==> config.mk <==
export PLATFORM = asap7
export DESIGN_NAME = indent_token_sequencer
export DESIGN_NICKNAME = d
export VERILOG_FILES = /design/src/rtl/lex_pkg.sv /design/src/rtl/tok_out_slice.sv /design/src/rtl/indent_token_sequencer.sv
export SDC_FILE = /design/constraint.sdc
export NUM_CORES = 1
export LEC_CHECK = 0
export BUFFER_PORTS_ARGS = -buffer_cell BUFx2_ASAP7_75t_R
export CAP_MARGIN = 20
export CORE_MARGIN = 1
export CORE_UTILIZATION = 30
export CORNER = TC
export CTS_CLUSTER_SIZE = 25
export DETAILED_ROUTE_END_ITERATION = 16
export PLACE_DENSITY = 0.56
export SLEW_MARGIN = 20
export SYNTH_ARGS = -nofsm -noshare
export SYNTH_HDL_FRONTEND = slang
export SYNTH_SLANG_ARGS = --single-unit
==> constraint.sdc <==
# times in ps, capacitances in fF
create_clock -name clk -period 470 [get_ports clk]
set_clock_uncertainty 15 [all_clocks]
set_input_delay 70.5 -clock clk [delete_from_list [all_inputs] [get_ports clk]]
set_output_delay 70.5 -clock clk [all_outputs]
set_load 2 [all_outputs]
==> src/rtl/lex_pkg.sv <==
// rtl/lex_pkg.sv - token kinds, error codes and character constants shared by the lexer front end
package lex_pkg;

  typedef enum logic [2:0] {
    TOK_CHAR    = 3'd0,
    TOK_NEWLINE = 3'd1,
    TOK_INDENT  = 3'd2,
    TOK_DEDENT  = 3'd3,
    TOK_EOF     = 3'd4,
    TOK_ERROR   = 3'd5
  } tok_kind_e;

  typedef enum logic [1:0] {
    ERR_NONE  = 2'd0,
    ERR_ALIGN = 2'd1,
    ERR_DEPTH = 2'd2
  } err_code_e;

  localparam logic [7:0] ASCII_SPACE = 8'h20;
  localparam logic [7:0] ASCII_NL    = 8'h0a;

  localparam int DEFAULT_INDENT_WIDTH = 4;

endpackage

==> src/rtl/tok_out_slice.sv <==
// rtl/tok_out_slice.sv - single-entry valid/ready register holding one output token
module tok_out_slice
  import lex_pkg::*;
(
  input  logic       clk,
  input  logic       rst_n,
  input  logic       push,
  input  tok_kind_e  push_kind,
  input  logic [7:0] push_char,
  output logic       free,
  output logic       out_valid,
  input  logic       out_ready,
  output tok_kind_e  out_kind,
  output logic [7:0] out_char
);

  assign free = !out_valid || out_ready;

  // A push is only honoured when the slot is free, so a stalled token never changes.
  always_ff @(posedge clk or negedge rst_n) begin
    if (!rst_n) begin
      out_valid <= 1'b0;
      out_kind  <= TOK_CHAR;
      out_char  <= 8'h00;
    end else if (push && free) begin
      out_valid <= 1'b1;
      out_kind  <= push_kind;
      out_char  <= (push_kind == TOK_CHAR) ? push_char : 8'h00;
    end else if (out_ready) begin
      out_valid <= 1'b0;
    end
  end

endmodule

==> src/rtl/indent_token_sequencer.sv <==
// rtl/indent_token_sequencer.sv - line-structure front end: indentation tracking and
// INDENT/DEDENT/NEWLINE/EOF/ERROR insertion ahead of the scanner
module indent_token_sequencer
  import lex_pkg::*;
#(
  parameter int INDENT_WIDTH = DEFAULT_INDENT_WIDTH,
  parameter int MAX_LEVEL    = 15,
  parameter int LEVEL_W      = 4
) (
  input  logic               clk,
  input  logic               rst_n,
  input  logic               start,
  input  logic               in_valid,
  output logic               in_ready,
  input  logic [7:0]         in_char,
  input  logic               in_last,
  output logic               out_valid,
  input  logic               out_ready,
  output tok_kind_e          out_kind,
  output logic [7:0]         out_char,
  output logic [LEVEL_W-1:0] level,
  output err_code_e          err_code,
  output logic               busy
);

  localparam int SAT_I = INDENT_WIDTH * (MAX_LEVEL + 1);
  localparam int SPC_W = $clog2(SAT_I) + 1;
  localparam logic [SPC_W-1:0] SPC_SAT  = SPC_W'(SAT_I);
  localparam logic [SPC_W-1:0] SPC_IW   = SPC_W'(INDENT_WIDTH);
  localparam logic [SPC_W-1:0] SPC_MAXL = SPC_W'(MAX_LEVEL);

  typedef enum logic [3:0] {
    S_IDLE, S_LINE_START, S_FLUSH_IND, S_EMIT_HELD, S_BODY,
    S_EMIT_NL, S_EMIT_EOF, S_ERR, S_DONE
  } state_e;

  state_e             state_q, state_d;
  logic [SPC_W-1:0]   spc_q, spc_d;
  logic [LEVEL_W-1:0] tgt_q, tgt_d, level_d;
  logic [7:0]         hold_q, hold_d;
  logic               hold_last_q, hold_last_d;
  err_code_e          err_d;

  logic               push, free, accept;
  tok_kind_e          push_kind;
  logic [7:0]         push_char;
  logic [SPC_W-1:0]   spc_lvl, spc_rem;

  assign spc_lvl  = spc_q / SPC_IW;
  assign spc_rem  = spc_q % SPC_IW;
  assign in_ready = (state_q == S_LINE_START || state_q == S_BODY) && free;
  assign accept   = in_valid && in_ready;
  // busy covers the final EOF/ERROR until downstream has taken it
  assign busy     = !(state_q == S_IDLE || state_q == S_DONE || state_q == S_ERR) || out_valid;

  always_comb begin
    state_d     = state_q;
    spc_d       = spc_q;
    tgt_d       = tgt_q;
    level_d     = level;
    hold_d      = hold_q;
    hold_last_d = hold_last_q;
    err_d       = err_code;
    push        = 1'b0;
    push_kind   = TOK_CHAR;
    push_char   = 8'h00;

    case (state_q)
      S_IDLE, S_DONE, S_ERR: begin
        if (start) begin
          state_d = S_LINE_START;
          spc_d   = '0;
          level_d = '0;
          err_d   = ERR_NONE;
        end
      end
      S_LINE_START: begin
        if (accept) begin
          if (in_char == ASCII_SPACE) begin
            if (spc_q != SPC_SAT) spc_d = spc_q + 1'b1;
            if (in_last) state_d = S_EMIT_EOF;
          end else if (in_char == ASCII_NL) begin
            spc_d = '0;
            if (in_last) state_d = S_EMIT_EOF;
          end else begin
            hold_d      = in_char;
            hold_last_d = in_last;
            spc_d       = '0;
            if (spc_rem != '0) begin
              err_d     = ERR_ALIGN;
              push      = 1'b1;
              push_kind = TOK_ERROR;
              state_d   = S_ERR;
            end else if (spc_lvl > SPC_MAXL) begin
              err_d     = ERR_DEPTH;
              push      = 1'b1;
              push_kind = TOK_ERROR;
              state_d   = S_ERR;
            end else begin
              tgt_d   = LEVEL_W'(spc_lvl);
              state_d = S_FLUSH_IND;
            end
          end
        end
      end
      S_FLUSH_IND: begin
        if (level == tgt_q) begin
          state_d = S_EMIT_HELD;
        end else if (free) begin
          push = 1'b1;
          if (level < tgt_q) begin
            push_kind = TOK_INDENT;
            level_d   = level + 1'b1;
          end else begin
            push_kind = TOK_DEDENT;
            level_d   = level - 1'b1;
          end
        end
      end
      S_EMIT_HELD: begin
        if (free) begin
          push      = 1'b1;
          push_char = hold_q;
          state_d   = hold_last_q ? S_EMIT_NL : S_BODY;
        end
      end
      S_BODY: begin
        if (accept) begin
          push = 1'b1;
          if (in_char == ASCII_NL) begin
            push_kind = TOK_NEWLINE;
            state_d   = in_last ? S_EMIT_EOF : S_LINE_START;
          end else begin
            push_char = in_char;
            if (in_last) state_d = S_EMIT_NL;
          end
        end
      end
      S_EMIT_NL: begin
        if (free) begin
          push      = 1'b1;
          push_kind = TOK_NEWLINE;
          state_d   = S_EMIT_EOF;
        end
      end
      S_EMIT_EOF: begin
        if (free) begin
          push      = 1'b1;
          push_kind = TOK_EOF;
          state_d   = S_DONE;
        end
      end
      default: state_d = S_IDLE;
    endcase
  end

  always_ff @(posedge clk or negedge rst_n) begin
    if (!rst_n) begin
      state_q     <= S_IDLE;
      spc_q       <= '0;
      tgt_q       <= '0;
      level       <= '0;
      hold_q      <= 8'h00;
      hold_last_q <= 1'b0;
      err_code    <= ERR_NONE;
    end else begin
      state_q     <= state_d;
      spc_q       <= spc_d;
      tgt_q       <= tgt_d;
      level       <= level_d;
      hold_q      <= hold_d;
      hold_last_q <= hold_last_d;
      err_code    <= err_d;
    end
  end

  tok_out_slice u_out (
    .clk       (clk),
    .rst_n     (rst_n),
    .push      (push),
    .push_kind (push_kind),
    .push_char (push_char),
    .free      (free),
    .out_valid (out_valid),
    .out_ready (out_ready),
    .out_kind  (out_kind),
    .out_char  (out_char)
  );

endmodule

==> results.txt, run 1 <==
Together, buffers and inverters on the worst path number 0. The run finished with clean final reports. The share of flip-flops with an asynchronous set or reset came out at 100.0%.

CTS placed an instance of BUFx4_ASAP7_75t_R at the clock tree root. After global routing the overflow that remains totals 0. In the final layout, the share of cells above drive strength 1 is 29.62%. Synthesis inferred 42 register bits. Setup slack on the critical path of the routed design comes to 78.85 ps. In this run the core area contains 41 standard-cell rows.

Cells fill 36.02% of the core in the end. The first global-routing pass estimated 1211 um of wire. The largest single stage delay on the critical path is 97 ps. At the pin with the least slew margin, the transition time is 183.8 ps. Wires add up to 743 um.

After detailed routing, the number of vias per cell comes to 6.388. For the remaining design rule violation count, the log shows 0. The run gives 0 as the total of endpoints with negative setup slack in the final report. The floorplan step defined a core boundary enclosing 123.7 um2. Summing every instance area after synthesis gives 37.94 um2. For the final routed database, the setup TNS stands at 0 ps. The global router's overall resource usage is 5.215%. Dividing the synthesized area by the synthesized cell count gives 0.1410 um2.

The worst supply voltage drop on vdd is 4672 uV, and the effective utilization at floorplan is 30.66%. The die is 13.25 um tall. The number of setup buffers added after CTS is 0. The via count of the first global-routing pass came out at 2479. The kind of critical path is flip-flop to flip-flop. In this run the number of H-tree levels came out at 2. The post-synthesis to final-layout area growth came out at 17.49%. The tools report the count of yosys warnings during synthesis as 1.

In this run the remaining antenna-violating nets after routing total 0. Buffers placed on the I/O ports in this run total 33. The post-DP HPWL came out at 565.5 um.

The tools report the required time reported for the critical path endpoint as 495 ps. The number of antenna diodes in the final layout is 0. By count the netlist is led by 42 x DFFASRHQNx1_ASAP7_75t_R, 41 x INVx1_ASAP7_75t_R, 20 x AO21x1_ASAP7_75t_R.

Sequential cells were found to cover 41.97% of the synthesized design area. After synthesis, the cell types taking the most area are DFFASRHQNx1_ASAP7_75t_R 42%, INVx1_ASAP7_75t_R 4.7%, AO21x1_ASAP7_75t_R 4.6%, OA21x2_ASAP7_75t_R 4.6%, AO222x2_ASAP7_75t_R 3.7%. The detailed-routing iteration count for the pre-antenna-repair pass is 3, and the count of nets after finishing is 355.

The final route contains 2702 vias. OpenSTA, run right after detailed placement, puts the worst setup slack at 81.98 ps. In this run the tightest slew margin relative to its limit is 42.58%. Average wire per cell in the routed design: 1.757 um.

The longest clock path from root to sink contains 2 buffers. The arrival time reported for the critical path endpoint is 416 ps. Launching element type of the critical path: a flip-flop.

Dividing the final minimum period by the clock period gives 83.22%. The weighted congestion at the end of routability-driven global placement was 0.5714; the power density over cell area was 11370 nW/um2. The hold violation count in the final report is 0. After clock tree synthesis, the clock-pin slew on the worst setup and hold paths is 25 ps. The nature of the critical path endpoint was a flip-flop. In this run the worst path has a maximum fanout of 13. TritonCTS created 5 clock buffers. The count of boundary I/O pins is 34. TritonCTS built the clock tree.

The leakage power total came out at 0.03041 uW. The signal on the critical path passes through OA211x2 -> NAND3x1 -> NOR2x2 -> OR3x1 -> OAI21x1 -> AO222x2. The area share of the largest cell type after synthesis is 41.97%, and the pin count of the biggest net entering global routing is 43.

For the synthesized instance count, the log shows 269. The classification of the worst-slack hold path is primary input to flip-flop. Of all cell types, the one taking the most synthesized area is DFFASRHQNx1_ASAP7_75t_R.

Kind of cell with the highest combined delay on the critical path: compound AO/OA/AOI/OAI gates. For the quantity of gates resized following cts, the log shows 0. The logs give 42 for the clock sink count and 57 ps for the clock latency of the later-clocked register in the worst-skew pair. Setup repair after global routing left no endpoint under its margin.

Counting I/O delays and the setup requirement, the final critical path takes 391.2 ps. The tools report the number of design-rule violations left by the first detailed-router iteration as 99. The area enclosed by the die boundary is 175.4 um2, and the count of final max-slew check failures is 0. The worst slack on hold paths was 24.03 ps.

The run gives 43 as the post-synthesis cell type count. The tool flagged a number of max-cap violations equal to 0. From left edge to right edge, the die measures 13.25 um. The library cell with the highest instance count after synthesis was DFFASRHQNx1_ASAP7_75t_R.

Slowest cell on the critical path: DFFASRHQNx1_ASAP7_75t_R. The completed layout was analyzed and its total power is 506.9 uW. The run gives 2557 MHz as the maximum frequency from static timing analysis. After clock tree synthesis, the flow added hold-fix buffers numbering 0.

For this run, the leading register cell type out of synthesis is DFFASRHQNx1_ASAP7_75t_R.
## worst register-to-register path, stage delays in order (launching register included)
cell	delay [ps]
DFFASRHQNx1_ASAP7_75t_R	97
OA211x2_ASAP7_75t_R	68
NAND3x1_ASAP7_75t_R	27
NOR2x2_ASAP7_75t_R	29
OR3x1_ASAP7_75t_R	39
OAI21x1_ASAP7_75t_R	51
AO222x2_ASAP7_75t_R	49
## metal layers
layer	global-route usage, %	routed length [um]	share of wire (%)	vias to the layer above
M4	1.327	59	7.9	29
M1	-	-	-	1035
M2	13.23	315	42	1514
M6	0	0	0	0
M5	1.445	23	3.1	0
M3	9.658	345	46	124
M7	0	0	0	-
## cells in the final DEF (no fill, tap or decap), drive strengths merged, types with 3 or more instances in the layout
master,count
XOR2,6
DFFASRHQN,42
OA21,17
OA211,4
AO22,5
OAI21,6
AOI21,9
BUF,41
AND2,12
OR2,4
AO222,8
NOR2,14
TIEHI,42
AND3,13
OR4,6
AO21,21
AND4,4
INV,43
OAI22,3
NAND2,14
OR3,11
## area by class of cell
class                      instances  area (um2)
clock inverter                     1     0.08748
fill                             632       79.17
clock buffer                       7      0.8894
tie                               42       1.837
multi-input combinational        173       19.10
timing repair buffer              34       2.493
tap                               82       2.391
sequential                        42       15.92
inverter                          42       1.852
## through the flow
stage               instances  instance area, um2
global route              423               44.57
finish                    423               44.57
CTS                       423               44.57
floorplan                 310               39.73
detailed placement        415               43.59
global placement          415               43.59
## power breakdown
group / leakage, uW / total [uW] / switching (uW) / internal (uW)
logic: 0.0226 / 274 / 142 / 131
clock network: 0.00124 / 71.4 / 35.1 / 36.3
registers: 0.00659 / 162 / 36.3 / 125
total: 0.0304 / 507 / 214 / 293
## state kept, by name, indices dropped and copies added, names as in the netlist
signal,count
err_code,2
hold_last_q,1
hold_q,8
level,4
spc_q,7
state_q,4
tgt_q,4
u_out.out_char,8
u_out.out_kind,3
u_out.out_valid,1
## logic make-up (layout without fill, tap and decap cells)
family	count (synthesis)	in the layout	synth area share [%]
AND/OR/NAND/NOR	84	84	21.41
buffers and inverters	53	84	7.571
other	1	42	0.1153
adder cells (fa/ha/maj)	1	1	0.5380
XOR/XNOR	7	7	2.998
AO/OA/AOI/OAI	81	81	25.40
flip-flops	42	42	41.97
## final timing paths
| check | start | end | slack, ps | cells past startpoint |
|---|---|---|---|---|
| hold / removal | in_char[7] | u_out.out_char[7]$_DFFE_PN0P_ | 24 | 2 |
| hold reg to reg | spc_q[6]$_DFFE_PN0P_ | spc_q[6]$_DFFE_PN0P_ | 44 | 1 |
| setup reg to reg | state_q[1]$_DFFE_PN0P_ | u_out.out_char[6]$_DFFE_PN0P_ | 79 | 6 |
| setup / recovery | state_q[1]$_DFFE_PN0P_ | u_out.out_char[6]$_DFFE_PN0P_ | 79 | 6 |
| min in group asynchronous | rst_n | u_out.out_kind[2]$_DFFE_PN0P_ | 29 | 1 |
| max in group asynchronous | rst_n | spc_q[6]$_DFFE_PN0P_ | 373 | 1 |
Note: power is estimated with default switching activity, not from simulation.
==> run 2: changes to the inputs <==
ABC_AREA = 1   (was not set)
PLACE_DENSITY = 0.57   (was 0.56)
clock period = 340 ps   (was 470 ps; I/O delays follow)
==> run 2 against run 1 <==
Net effect: global-route usage grew 0.14 points; combinational power grew 100%; register-to-register slack got worse by 70 ps; sequential share of layout area shrank 4.0 points; clock-buffer cell count unchanged; final area increased by 13%; largest cell class unchanged; highest routed layer unchanged.
==> results.txt, run 2 <==
The flow ran to the end, and the final reports show no timing, DRC or antenna violations. Leakage power total: 0.03608 uW. The final instance count without filler cells came out at 498. Commonest register cell after synthesis: DFFASRHQNx1_ASAP7_75t_R. The post-synthesis sequential element count works out to 42. The logs give 0 for the number of antenna cells inserted and 31.12% for the effective utilization at floorplan. The detailed-routing iteration count for the pre-antenna-repair pass is 4. The run gives 3255 uV as the worst supply voltage drop on vdd.

The final layout contains 428 nets. On the critical path, the stage with the largest delay is an instance of DFFASRHQNx1_ASAP7_75t_R. The worst path uses 97.31% of the clock period.

For this block, the routed nets add up to 801 um of wire. The total of endpoints with negative setup slack in the final report is 0, and the worst slack on hold paths is 5.999 ps. The post-CTS clock slew at the launch and capture registers of the worst setup and hold paths is 25 ps, and the power share of the combinational group is 62.4%. The run gives 11.4% as the clock share of power. In this design, the critical path's most frequently occurring cell is NAND2x1_ASAP7_75t_R. The number of buffer and inverter stages on the critical path came out at 3. The number of clock buffers added by TritonCTS is 5. For the finished layout, the period the worst path requires is 330.8 ps. Summed over all failing endpoints, the final setup total negative slack is 0 ps. The share of post-route cells with drive strength above 1 came out at 26.81%. Including well taps, the total number of placed cells is 482. The tools report the weighted congestion at the end of routability-driven global placement as 0.5489. The first global-routing pass estimated 1319 um of wire. For the post-synthesis cell type count, the log shows 30. The critical path is of the flip-flop to flip-flop type. Leaving out fill and tap cells, the most frequent cell in the layout is INVx1_ASAP7_75t_R. Measured along the x axis, the die boundary spans 13.69 um. Power spread over the standard cell area amounts to 17760 nW/um2. Synthesis produced 314 cells. Derived from the worst setup path, the maximum achievable clock frequency is 3023 MHz.

Share of flip-flops with an asynchronous set or reset: 100.0%. The average vias per placed instance is 5.721, and the post-DP HPWL is 624.8 um. Of the post-synthesis cell area, the dominant cell type holds 38.86%. The post-synthesis to final-layout area growth came out at 22.53%. The library cell with the highest instance count after synthesis is INVx1_ASAP7_75t_R. The part of the total power dissipated in sequential elements is 26.2%, and the number of cell rows is 42. In this run the worst path has a maximum fanout of 13. Max-cap violations in this run came to 0.

The count of final max-slew check failures was 0; the hold violation count in the final report was 0. Input and output buffers added on the ports amount to 33. Clock tree root buffer cell: BUFx4_ASAP7_75t_R. Total congestion overflow after global routing: 0.

STA classifies the critical path startpoint as a flip-flop. The total area inside the core boundary comes to 131.7 um2. The y dimension of the die is 13.69 um. The tightest min-delay check is of the primary input to asynchronous set/reset pin type. The transition time at the pin with the least slew margin is 198.6 ps, and the count of yosys warnings during synthesis is 1. The die covers 187.3 um2. The run gives 38.13% as the core occupancy in the finished layout. Of the synthesized area, sequential elements account for 38.86%.

TritonCTS built the clock tree. Counting along the longest clock path gives a buffer depth of 2. The logs give 0 for the remaining design rule violation count and 46 um for the wire length on M4.

Sorting the synthesized cells by area gives the leading types as DFFASRHQNx1_ASAP7_75t_R 39%, OAI21x1_ASAP7_75t_R 8.5%, NAND2x1_ASAP7_75t_R 7.5%, NOR2x1_ASAP7_75t_R 6.6%, INVx1_ASAP7_75t_R 5.9%. Post-synthesis instance area: 40.97 um2. Total power for the finished layout comes to 891.3 uW. The mean instance size in the synthesized netlist came out at 0.1305 um2. The worst setup path is captured at a flip-flop. DFFASRHQNx1_ASAP7_75t_R takes more of the synthesized area than any other cell. The clock latency of the later-clocked register in the worst-skew pair is 58 ps, and the via count of the first global-routing pass is 2722. The commonest cells after synthesis are 55 x INVx1_ASAP7_75t_R, 42 x DFFASRHQNx1_ASAP7_75t_R, 35 x NAND2x1_ASAP7_75t_R. The arrival time reported for the critical path endpoint came out at 360 ps.

For this design, the sink count on the clock tree is 42. The largest registers in the layout are hold_q: 8 flops, u_out.out_char: 8 flops, spc_q: 7 flops. The pin count of the biggest net entering global routing was 43. CTS built an H-tree with a depth of 2. The tools report the global router's overall resource usage as 5.351%. At the worst endpoint, the required time is 369 ps. The worst pin sits at a relative slew slack of 37.94%.

Remaining number of nets flagged by the antenna check after routing: 0. In this design, the largest share of critical-path delay is due to simple AND/OR/NAND/NOR gates. Setup repair after global routing left no endpoint under its margin. Dividing the detail-routed wire length by the instance count gives 1.608 um. The critical path goes through INVx3 -> NOR2x2 -> NAND2x2 -> BUFx3 -> AOI21x1 -> NOR2x1 -> NAND2x1 -> BUFx6f -> NAND2x1 -> OA21x2. The tools report the routed length on M3 as 395 um. In the layout the commonest cells are 54 x INVx1_ASAP7_75t_R, 42 x DFFASRHQNx1_ASAP7_75t_R, 42 x TIEHIx1_ASAP7_75t_R.

The count of boundary I/O pins was 34. Across all layers, the routed design uses 2849 vias. The run gives 43 as the number of design-rule violations left by the first detailed-router iteration. For the switching power summed over all nets, the log shows 412.3 uW.

For this block, wires on M2 add up to 347 um. The switching fraction of total power is 46.26%, and the internal power is 479.0 uW. The largest stage delay on the critical path works out to 79 ps.
run 2: changes by cell type after synthesis, moves of 10 or more:
cell	before	now
OAI21x1_ASAP7_75t_R	6	30
NAND2x1_ASAP7_75t_R	13	35
NOR2x1_ASAP7_75t_R	13	31
INVx1_ASAP7_75t_R	41	55
OA21x2_ASAP7_75t_R	17	5
AOI22x1_ASAP7_75t_R	0	10
run 2: metrics by stage:
step           setup slack, ps  cell area, um2
2_1_floorplan         0.002359           42.76
3_3_place_gp             13.87           48.52
3_5_place_dp             10.40           48.52
4_1_cts                  4.785           49.95
5_1_grt                 0.3952           50.20
6_report                 9.156           50.20
run 2: layout make-up:
type / instances / area [um2]
clock buffers: 7 / 0.9185
repair buffers: 55 / 4.359
flip-flops and latches: 42 / 15.92
multi-input cells: 209 / 22.00
tie cells: 42 / 1.837
inverters: 58 / 2.639
clock inverters: 1 / 0.07290
fillers: 693 / 81.46
well taps: 84 / 2.449
run 2: layer usage:
metal	share of wire, %	vias up	track usage [%]
M5	1.4	0	0.9542
M7	0	-	0
M3	49	104	10.60
M4	5.7	19	1.435
M1	-	1154	-
M2	43	1572	12.99
M6	0	0	0
run 2: worst paths after layout:
kind / start / to / slack, ps / depth (start not counted)
worst min register to register: u_out.out_char[2]$_DFFE_PN0P_ / u_out.out_char[2]$_DFFE_PN0P_ / 40 / 1
worst max-delay path: state_q[1]$_DFFE_PN0P_ / spc_q[0]$_DFFE_PN0P_ / 9 / 10
worst max register to register: state_q[1]$_DFFE_PN0P_ / spc_q[0]$_DFFE_PN0P_ / 9 / 10
max in group asynchronous: rst_n / state_q[1]$_DFFE_PN0P_ / 258 / 1
min in group clk: in_last / hold_last_q$_DFFE_PN0P_ / 13 / 3
worst min-delay path: rst_n / u_out.out_char[3]$_DFFE_PN0P_ / 6 / 1
run 2: power by group through the flow:
stage                     Clock, uW  Combinational (uW)  Sequential, uW
after floorplan                   0                 446             230
after global placement            0                 545             238
after detailed placement          0                 548             238
after CTS                       104                 551             234
after global routing            108                 588             237
final                           102                 556             233
run 2: cell families after synthesis:
group                    after synthesis  share of synthesized area [%]
adder cells (fa/ha/maj)                2                         0.8185
other                                  1                         0.1068
AND/OR/NAND/NOR                      117                          26.65
AO/OA/AOI/OAI                         80                          22.31
XOR/XNOR                              10                          3.915
flip-flops                            42                          38.86
buffers and inverters                 62                          7.331
run 2: timing repair:
| action | in CTS | in global routing |
|---|---|---|
| hold buffers | 6 | 0 |
| gates resized for setup | 0 | 1 |
| setup buffers | 0 | 2 |
| endpoints found under the hold margin | 6 | 0 |
| endpoints found under the setup margin | 0 | 10 |
==> run 3: changes to the inputs <==
CORE_UTILIZATION = 35   (was 30)
PLACE_DENSITY = 0.63   (was 0.57)
SLEW_MARGIN = not set   (was 20)
==> run 3 against run 2 <==
Net effect: die area decreased by 12%; sequential share of layout area is 0.16 points higher; clock-buffer cell count unchanged; flip-flop and latch count did not move; largest power group unchanged; critical path type is now flip-flop to output port; cell count is 1.6% lower; clock power hardly changed; worst setup slack improved by 0.18 ps; global-route usage up 0.81 points; wire length is 0.12% higher; critical path depth decreased by 5.
==> results.txt, run 3 (synthesis gave the netlist of run 2 again) <==
For the total vias in the final route, the log shows 2960. Leaving out fill and tap cells, the most frequent cell in the layout is INVx1_ASAP7_75t_R. The share of post-route cells with drive strength above 1 is 26.21%.

The detailed-route wire length is 802 um. Entering global routing, the biggest net connects 43 pins. STA classifies the critical path endpoint as an output port.

The tools report the startpoint of the most critical register-to-register path as state_q[2]$_DFFE_PN0P_. The total overflow left after global routing is 0. In this run the count of I/O pins placed on the die edge is 34. Traced cell by cell, the critical path runs through NOR2x1 -> AOI21x1 -> INVx1 -> NAND2x1 -> BUFx2.

The first routing iteration left 47 violations. TritonCTS built the clock tree. The number of cell rows is 39, and the leakage power total is 0.03609 uW. The sink of the worst hold path is u_out.out_char[5]$_DFFE_PN0P_. The run gives 1.915 ps as the worst slack on hold paths.

The global router's overall resource usage was 6.159%. The floorplan step set the die height to 12.82 um. The number of placed instances, taps included, is 473. In this run the most critical hold path is launched from in_char[5]. At the pin with the least slew margin, the transition time is 188.4 ps. Counting instances, the worst hold path has a depth of 3. The average wire per cell in the routed design was 1.637 um.

The average vias per placed instance is 6.041. In the post-route analysis, the smallest setup slack over all paths is 9.332 ps. The number of port buffers came out at 33.

For the worst flop-to-flop path, the logic depth is 9. The logs give 2748 for the via count of the first global-routing pass and 6090 uV for the worst supply voltage drop on vdd. The arrival time reported for the critical path endpoint is 265 ps.

For this design, the slowest cell found on the critical path is DFFASRHQNx1_ASAP7_75t_R. The largest stage delay on the critical path came out at 77 ps. The logs give 426 for the count of nets after finishing and 0 for the total of endpoints with negative setup slack in the final report. The clock sink count was 42; the detailed-routing wirelength on M2 was 322 um.

The largest registers in the layout are hold_q: 8 flops, u_out.out_char: 8 flops, spc_q: 7 flops. Classification of the worst-slack hold path: primary input to flip-flop. Setup slack on the worst reg-to-reg path comes out at 14 ps. Detailed routing placed a total of 61 um of wire on M4.

The clock latency of the later-clocked register in the worst-skew pair was 57 ps. The run finished with clean final reports. The final instance count without filler cells is 490, and the top fanout value on the critical path is 5.

In this run the clock root is driven by a BUFx4_ASAP7_75t_R. Power comes to 892.4 uW. Once the floorplan was initialized, standard cells occupied 36.21% of the core. For this design the ratio of total power to cell area is 17870 nW/um2. The congestion estimate from routability-driven global placement came to 0.5685. The longest clock path from root to sink contains 2 buffers. The run gives 0 as the max-cap violation count. The run gives 2 as the number of levels the H-tree was split into. The count of final max-slew check failures was 0; the remaining design rule violation count was 0. The detail route stage leaves a number of antenna-violating nets equal to 0. After clock tree synthesis, the clock-pin slew on the worst setup and hold paths is 26 ps. Of the available clock period, the critical path in the final layout requires 97.26%.

The critical path contains buffers and inverters numbering 2 combined. The final period demand of the worst path was 330.7 ps. The run gives 113.2 um2 as the core box area. The run gives 0 as the hold violation count in the final report. The number of antenna diodes in the final layout is 0. The run gives 2 as the detailed-routing iteration count for the pre-antenna-repair pass.

The post-synthesis to final-layout area growth came out at 21.92%. The floorplan step defined a die boundary enclosing 164.3 um2. In the layout the commonest cells are 55 x INVx1_ASAP7_75t_R, 42 x DFFASRHQNx1_ASAP7_75t_R, 42 x TIEHIx1_ASAP7_75t_R. The cell family contributing the most delay on the critical path is flip-flops.

STA puts the critical path data required time at 274 ps. Timing would allow up to 3024 MHz. The first-pass GRT wire length is 1314 um, and the post-placement setup slack is 4.592 ps. Top metal layer carrying routed signals: M5.

The worst pin sits at a relative slew slack of 41.13%. The tools report the routed length on M3 as 408 um. After filler insertion, the fill cell instance count of the layout stands at 604. Adding up every negative setup slack in the final design gives 0 ps.

By startpoint and endpoint, the worst setup path is classified as flip-flop to output port. The worst setup path is launched from a flip-flop. Setup repair after global routing could not meet its margin everywhere. The die width came out at 12.82 um.

Critical register-to-register path endpoint: spc_q[0]$_DFFE_PN0P_. The TritonCTS buffer count is 5, and the post-DP HPWL is 622.8 um.
run 3: routing by layer:
layer	track usage [%]	up-vias
M1	-	1150
M2	14.60	1643
M3	12.70	146
M4	1.603	21
M5	0.9782	0
M6	0	0
M7	0	-
run 3: area by class of cell:
class	instances	area, um2	share of cell area [%]
clock buffers	7	0.8894	1.781
flip-flops and latches	42	15.92	31.87
multi-input cells	209	22.00	44.05
tie cells	42	1.837	3.678
well taps	78	2.274	4.553
repair buffers	53	4.316	8.640
clock inverters	1	0.08748	0.1751
inverters	58	2.624	5.254
run 3: where the power goes:
group / leakage, uW / switching (uW) / total (uW) / internal, uW
clock network: 0.00124 / 49.2 / 99.4 / 50.2
registers: 0.00657 / 38.4 / 230 / 192
logic: 0.0283 / 326 / 563 / 237
total: 0.0361 / 414 / 892 / 479
run 3: worst reg2reg max path: stages (launching register included):
cell,delay [ps]
DFFASRHQNx1_ASAP7_75t_R,79
AND2x2_ASAP7_75t_R,42
NAND2x2_ASAP7_75t_R,20
BUFx3_ASAP7_75t_R,29
AOI21x1_ASAP7_75t_R,14
NOR2x1_ASAP7_75t_R,30
NAND2x1_ASAP7_75t_R,17
BUFx6f_ASAP7_75t_R,26
NAND2x1_ASAP7_75t_R,14
OA21x2_ASAP7_75t_R,24
run 3: timing repair:
| action | in CTS | in global routing |
|---|---|---|
| setup endpoints to repair | 0 | 14 |
| hold endpoints to repair | 5 | 0 |
| gates resized for setup | 0 | 0 |
| setup buffers | 0 | 4 |
| hold buffers | 5 | 0 |
run 3: worst max-delay path by stage:
stage	start	to	slack [ps]	cells after the start
3_5_place_dp	state_q[0]$_DFFE_PN0P_	u_out.out_char[6]$_DFFE_PN0P_	5	8
3_3_place_gp	state_q[0]$_DFFE_PN0P_	u_out.out_kind[1]$_DFFE_PN0P_	10	8
2_1_floorplan	state_q[1]$_DFFE_PN0P_	u_out.out_char[0]$_DFFE_PN0P_	0.002	9
4_1_cts	state_q[0]$_DFFE_PN0P_	busy	3	5
6_report	state_q[2]$_DFFE_PN0P_	busy	9	5
5_1_grt	state_q[3]$_DFFE_PN0P_	busy	-0.2	6
run 3: stage by stage:
step / instance area (um2) / util [%]
2_1_floorplan: 42.76 / -
3_3_place_gp: 48.14 / 42.55
3_5_place_dp: 48.14 / 42.55
4_1_cts: 49.48 / 43.73
5_1_grt: 49.95 / 44.14
6_report: 49.95 / 44.14
